$ cat config.mk
export PLATFORM = asap7
export DESIGN_NAME = sha256_core_standard_ctrl
export DESIGN_NICKNAME = d
export VERILOG_FILES = /design/src/rtl/sha256_pkg.sv /design/src/rtl/sha256_core_standard_ctrl.sv
export SDC_FILE = /design/constraint.sdc
export NUM_CORES = 2
export LEC_CHECK = 0
export ABC_AREA = 1
export BUFFER_PORTS_ARGS = -buffer_cell BUFx2_ASAP7_75t_R
export CORE_AREA = 1.5 1.5 59.9 60.1
export CORNER = TC
export DETAILED_ROUTE_END_ITERATION = 6
export DIE_AREA = 0 0 61.4 61.6
export PLACE_DENSITY = 0.43
export SETUP_SLACK_MARGIN = 2.0
export SLEW_MARGIN = 20
export SYNTH_ARGS = -nofsm -noshare
export SYNTH_HDL_FRONTEND = slang
export SYNTH_SLANG_ARGS = --single-unit
$ cat constraint.sdc
# times in ps, capacitances in fF
create_clock -name clk -period 329 [get_ports clk]
set_input_delay 65.8 -clock clk [delete_from_list [all_inputs] [get_ports clk]]
set_output_delay 65.8 -clock clk [all_outputs]
set_load 2 [all_outputs]
$ cat src/rtl/sha256_pkg.sv
// Shared SHA-256 definitions: controller state encoding, initial hash value
// and the index of the last round.
package sha256_pkg;

    typedef enum logic [1:0] {
        ST_IDLE   = 2'd0,
        ST_INIT   = 2'd1,
        ST_ROUNDS = 2'd2,
        ST_DONE   = 2'd3
    } state_t;

    localparam logic [31:0] SHA256_H0_0 = 32'h6a09e667;
    localparam logic [31:0] SHA256_H0_1 = 32'hbb67ae85;
    localparam logic [31:0] SHA256_H0_2 = 32'h3c6ef372;
    localparam logic [31:0] SHA256_H0_3 = 32'ha54ff53a;
    localparam logic [31:0] SHA256_H0_4 = 32'h510e527f;
    localparam logic [31:0] SHA256_H0_5 = 32'h9b05688c;
    localparam logic [31:0] SHA256_H0_6 = 32'h1f83d9ab;
    localparam logic [31:0] SHA256_H0_7 = 32'h5be0cd19;

    localparam logic [5:0] SHA256_LOOP_LAST = 6'd63;

endpackage

$ cat src/rtl/sha256_core_standard_ctrl.sv
// Sequencer for the standard SHA-256 round datapath: one block per handshake,
// INIT + 64 rounds + DONE, digest held on a valid/ready output and chained back.
module sha256_core_standard_ctrl
    import sha256_pkg::*;
#(
    parameter logic [6:0] ROUND_WATCHDOG = 7'd66
) (
    input  logic         clk,
    input  logic         reset,

    input  logic         block_valid,
    input  logic         block_first,
    input  logic [511:0] block_data,
    output logic         block_ready,

    output logic         digest_valid,
    input  logic         digest_ready,
    output logic [255:0] digest_out,

    output logic         busy,
    output logic         error,

    input  logic         t_ctr_last,
    input  logic [255:0] dp_digest,
    output logic         t_ctr_init,
    output logic         t_ctr_next,
    output logic         digest_init,
    output logic         loop_init,
    output logic         loop_next,
    output logic         w_init,
    output logic         w_next,
    output logic [511:0] dp_block,
    output logic         dp_first_block,
    output logic [255:0] dp_prev_digest
);

    state_t     r_state;
    state_t     w_state_nxt;
    logic [6:0] r_round_ctr;
    logic       w_accept;
    logic       w_consume;
    logic       w_timeout;

    assign w_accept  = block_valid & block_ready;
    assign w_consume = digest_valid & digest_ready;
    // Abort only if the datapath never reported its last round in time.
    assign w_timeout = (r_state == ST_ROUNDS) && !t_ctr_last &&
                       (r_round_ctr == (ROUND_WATCHDOG - 7'd1));

    assign dp_prev_digest = digest_out;

    always_ff @(posedge clk) begin
        if (reset) begin
            r_state <= ST_IDLE;
        end else begin
            r_state <= w_state_nxt;
        end
    end

    always_comb begin
        w_state_nxt = r_state;
        case (r_state)
            ST_IDLE:   if (w_accept) w_state_nxt = ST_INIT;
            ST_INIT:   w_state_nxt = ST_ROUNDS;
            ST_ROUNDS: begin
                if (t_ctr_last) begin
                    w_state_nxt = ST_DONE;
                end else if (w_timeout) begin
                    w_state_nxt = ST_IDLE;
                end
            end
            ST_DONE:   w_state_nxt = ST_IDLE;
            default:   w_state_nxt = ST_IDLE;
        endcase
    end

    always_comb begin
        t_ctr_init  = 1'b0;
        t_ctr_next  = 1'b0;
        digest_init = 1'b0;
        loop_init   = 1'b0;
        loop_next   = 1'b0;
        w_init      = 1'b0;
        w_next      = 1'b0;
        block_ready = 1'b0;
        busy        = (r_state != ST_IDLE);
        case (r_state)
            ST_IDLE: block_ready = !digest_valid;
            ST_INIT: begin
                t_ctr_init  = 1'b1;
                digest_init = 1'b1;
                loop_init   = 1'b1;
                w_init      = 1'b1;
            end
            ST_ROUNDS: begin
                loop_next  = 1'b1;
                w_next     = 1'b1;
                // Hold the datapath counter at 63 on the final round.
                t_ctr_next = !t_ctr_last;
            end
            default: ;
        endcase
    end

    always_ff @(posedge clk) begin
        if (reset) begin
            r_round_ctr    <= 7'd0;
            error          <= 1'b0;
            digest_valid   <= 1'b0;
            digest_out     <= 256'd0;
            dp_block       <= 512'd0;
            dp_first_block <= 1'b1;
        end else begin
            if (w_accept) begin
                dp_block       <= block_data;
                dp_first_block <= block_first;
            end
            if (r_state == ST_INIT) begin
                r_round_ctr <= 7'd0;
            end else if (r_state == ST_ROUNDS) begin
                r_round_ctr <= r_round_ctr + 7'd1;
            end
            if (w_timeout) begin
                error <= 1'b1;
            end
            if (r_state == ST_DONE) begin
                digest_out   <= dp_digest;
                digest_valid <= 1'b1;
            end else if (w_consume) begin
                digest_valid <= 1'b0;
            end
        end
    end

endmodule
### After elaboration in Yosys (flattened, before gate mapping)

Index checks and enable logic that the tools add are counted.

* word-level logic and storage cells: 35
* output and inout port bits: 1036
* register bits after elaboration: 780
* input port bits: 774

* add/sub/neg operators: 1
* bitwise logic cells: 2
* equality and inequality tests: 6
* reductions and logical operators: 9
* multiplexer cells: 10

Operators with widths (number)
* $pmux W2 S4: 1
* $add A7 B1 Y7 const B: 1
* $eq A7 B7 Y1 const B: 1
* $mux W1: 6
* $mux W2: 3
* $eq A2 B2 Y1 const B: 2
* $reduce_bool A2 Y1: 2
* $ne A3 B3 Y1 const B: 1
* $and A1 B1 Y1: 2
* $eq A2 B1 Y1 const B: 1
* $logic_and A1 B1 Y1: 2
* $logic_not A1 Y1: 2
* $logic_not A2 Y1: 1
* $ne A2 B2 Y1 const B: 1
* $reduce_and A2 Y1: 1
* $reduce_or A2 Y1: 1

### Depth between registers and ports, before layout

* word-level depth: 6
* gate-level depth with buffers: 7
* gate-level depth less buffers: 6

### Least setup slack after synthesis

Ideal clock, no wire load.

* path type: register -> register
* start: register r_state[0]
* end: register dp_block[161]
* arrival time: 267.3 ps
* buffers on the path: 3
* required time: 308.9 ps
* slack: 41.6 ps
* library setup time: 20.1 ps
* period minus slack after synthesis: 287.4 ps
* cell stages (with the launch flop): 8
* path through: DFFHQNx1 > NAND2x2 > NOR2x2 > NAND2x2 > BUFx12f > BUFx12f > BUFx6f > OA211x2

* cells in the longest elaborated chain, start to end: 3

RTL lines
* from (decl): line sha256_core_standard_ctrl.sv:37 `state_t r_state;`
* from (signal assigned): line sha256_core_standard_ctrl.sv:56 `r_state <= w_state_nxt;`
* $logic_not A2 Y1: line sha256_core_standard_ctrl.sv:87 `case (r_state)`
* $mux W1: line sha256_core_standard_ctrl.sv:87
* named net block_ready: line sha256_core_standard_ctrl.sv:14 `output logic block_ready,`
* $and A1 B1 Y1: line sha256_core_standard_ctrl.sv:44 `assign w_accept = block_valid & block_ready;`
* to (signal assigned): line sha256_core_standard_ctrl.sv:115 `dp_block <= block_data;`
* to (decl): line sha256_core_standard_ctrl.sv:32 `output logic [511:0] dp_block,`

The timed path passes the listed nets, and every way through them passes these cells.
A chain may end at the register's enable or synchronous reset.

### Final worst setup path

* start: register r_state[0]
* end: register digest_out[6]

* cells in the longest elaborated chain, start to end: 1

RTL lines
* $eq A2 B2 Y1: line sha256_core_standard_ctrl.sv:126 `if (r_state == ST_DONE) begin`
* to (signal assigned): line sha256_core_standard_ctrl.sv:127 `digest_out <= dp_digest;`
* to (decl): line sha256_core_standard_ctrl.sv:18 `output logic [255:0] digest_out,`

No other way between the ends.

==> results.md <==
* Status: finished with violations
* Failing checks: setup timing
* Setup TNS at -290 ps
* Yosys warning count at 1
* Die Area at 3780 um2
* RSZ-0062 raised after global routing: true
* Antenna Cells at 0
* Pwr/cell area at between 10000 and 15000 nW/um2
* Crit path kind: reg2reg
* Final GP Congestion at around 0.68
* Wirelength per Cell at between 4 and 5 um
* Ys async rst share at 0%
* I/O Buffers at 1809
* Die Width at 61.4 um
* CP endpoint kind: flip-flop
* I/O pin count at 1810
* Core footprint at 3400 um2
* Final Util at 22.5%
* Synth top cells by count: 783 x INVx1, 780 x DFFHQNx1, 519 x NAND2x1
* Largest area contributor in the netlist: DFFHQNx1
* Worst Path Required at 410 ps
* Routed vias at roughly 50000
* Net count after synthesis at 4435
* Final Cell Area at between 700 and 800 um2
* Post-DP HPWL at 27.3 mm
* Crit path launch type: flip-flop
* Final WL at ~33 mm
* CTS root buf: BUFx16f
* CP peak stage delay at about 56 ps
* Number of synthesized register bits at 780
* Worst-Margin Slew at 251 ps
* Yosys cell types at 23
* Final Hold Vio Count at 0
* Post-synth top area share at 48.5%
* CTS Buffer Depth at 3
* VDD IR max at approximately 7.4 mV
* Final worst slack at -8.61 ps
* Post-synthesis cell area at 469 um2
* Fmax at 2960 MHz
* Worst-path clk slew at about 17 ps
* Max Slew Vio Count at 0
* Min-Delay Path Class: in2reg
* Wire length of the first global-routing pass at 40.6 mm
* Share of cells above drive strength 1 at a little over 70%
* DRT antenna net count at 0
* P_leak at ~780 nW
* # DRC at 0
* Period utilization at 103%
* Clk_skew at 25.0 ps
* DR iter-0 viols at 785
* Worst Path Max Fanout at 40
* CP arrival at 419 ps
* Pre-CTS WS at 0.145 ps
* Most common flop cell mapped by yosys: DFFHQNx1
* CTS buffer count at 51
* Syn avg cell area at 0.128 um2
* Pwr Total at 9.59 mW
* Fin crit period at 338 ps
* Post-DP Area at 587 um2
* Synth area leaders: DFFHQNx1 49%, OA211x2 13%, OA21x2 11%
* Via/cell ratio at 6.79
* Post-synthesis sequential area ratio at roughly half
* CTS H-Tree Depth at 2
* Critical Path, Cell by Cell: BUFx3 > NOR2x1 > BUFx10 > INVx6 > BUFx6f > OA21x2
* Overflow after GRT at 0
* Pre-Repair DR Iteration Count at 4
* Layout net count at about 7400
* Slew HR at 21.6%
* Via count of the first global-routing pass at 42300
* Die Ht at 61.6 um
* # setup viols final at 95
* Initial Util at 13.8%
* Most numerous cell in the Yosys netlist: INVx1
* Clock tree sinks at 780
* Worst skew pair latency at between 100 and 150 ps
* Pin count of the biggest net entering global routing at 87
* Max-Cap Viols at 0
* Area delta synth->final at 63.5%
* CTS tree: built
* Gr usage total at 9.81%
* Cells after synthesis at ~3700
* Slowest-stage cell, CP: DFFHQNx1
* FP Rows at 216
cells by family after synthesis:
logic type	count (synthesis)	synth area share [%]
DFF	780	48.5
AOI/OAI and AO/OA	1035	24.2
and+or+nand+nor	548	10.3
buffers and inverters	1298	17.0
what timing repair did:
action                                  CTS  global route
cloned                                   84            28
setup buffers                            40            36
endpoints found under the hold margin   777           199
setup endpoints to repair               674           688
pin swaps                                 5            12
resized for setup                       338           174
hold buffers                           1185           199
worst max-delay path: cells and delay by family (launching register included):
kind                   cells  cell delay [ps]
AO/OA/AOI/OAI              1               35
flip-flops                 1               56
buffers and inverters      4              132
AND/OR/NAND/NOR            1               18
routing by layer:
metal  GRT usage, %  up-vias  wire length (um)
M7                0        -                 9
M6            0.454       18               159
M5             4.78       58              2360
M4             8.30     1304              5640
M3             16.4     4461             13200
M2             19.3    26800             11500
M1                -    17300                 -
per-stage QoR:
stage	hold slack, ps	cells
floorplan	60.5	3661
global placement	67.7	5696
detailed placement	67.8	5696
CTS	-29.3	7100
global route	0.0841	7343
finish	5.47	7343
flip-flops by register name, indices dropped and copies added, names as in the netlist:
register,cells
dp_block,512
digest_out,256
r_round_ctr,7
r_state,2
digest_valid,1
dp_first_block,1
error,1
power breakdown:
group / switching, mW / internal, mW
Combinational: 1.43 / 1.56
Clock: 1.19 / 1.90
Sequential: 0.223 / 3.29
area by class of cell:
type / instances / area [um2]
Clock buffer: 78 / 27.5
Clock inverter: 17 / 2.65
Fill cell: 14900 / 2640
Inverter: 784 / 34.5
Multi-Input combinational cell: 1583 / 169
Sequential cell: 780 / 227
Tap cell: 650 / 19.0
Timing Repair Buffer: 3450 / 286
Timing Repair inverter: 1 / 0.117
final timing paths:
kind	from	to	slack (ps)	cells past startpoint
worst max-delay path	r_state[0]	digest_out[6]	-9	6
worst min-delay path	block_data[156]	dp_block[156]	5	2
worst min register to register	r_round_ctr[6]	r_round_ctr[6]	68	2
worst max register to register	r_state[0]	digest_out[6]	-9	6
layout by cell type, fill, tap and decap left out, drive strengths merged:
cell type and instances:
AND3 5, OAI21 1, AOI21 3, OA211 513, OA21 516, NOR2 13, NOR3 1, CKINVDC 4
AOI211 1, OR3 2, BUF 3528, NAND2 521, AND4 1, NAND3 1, AO21 1, DFFHQN 780
INV 798, AND2 4
Power figures use the tool's default switching activity.
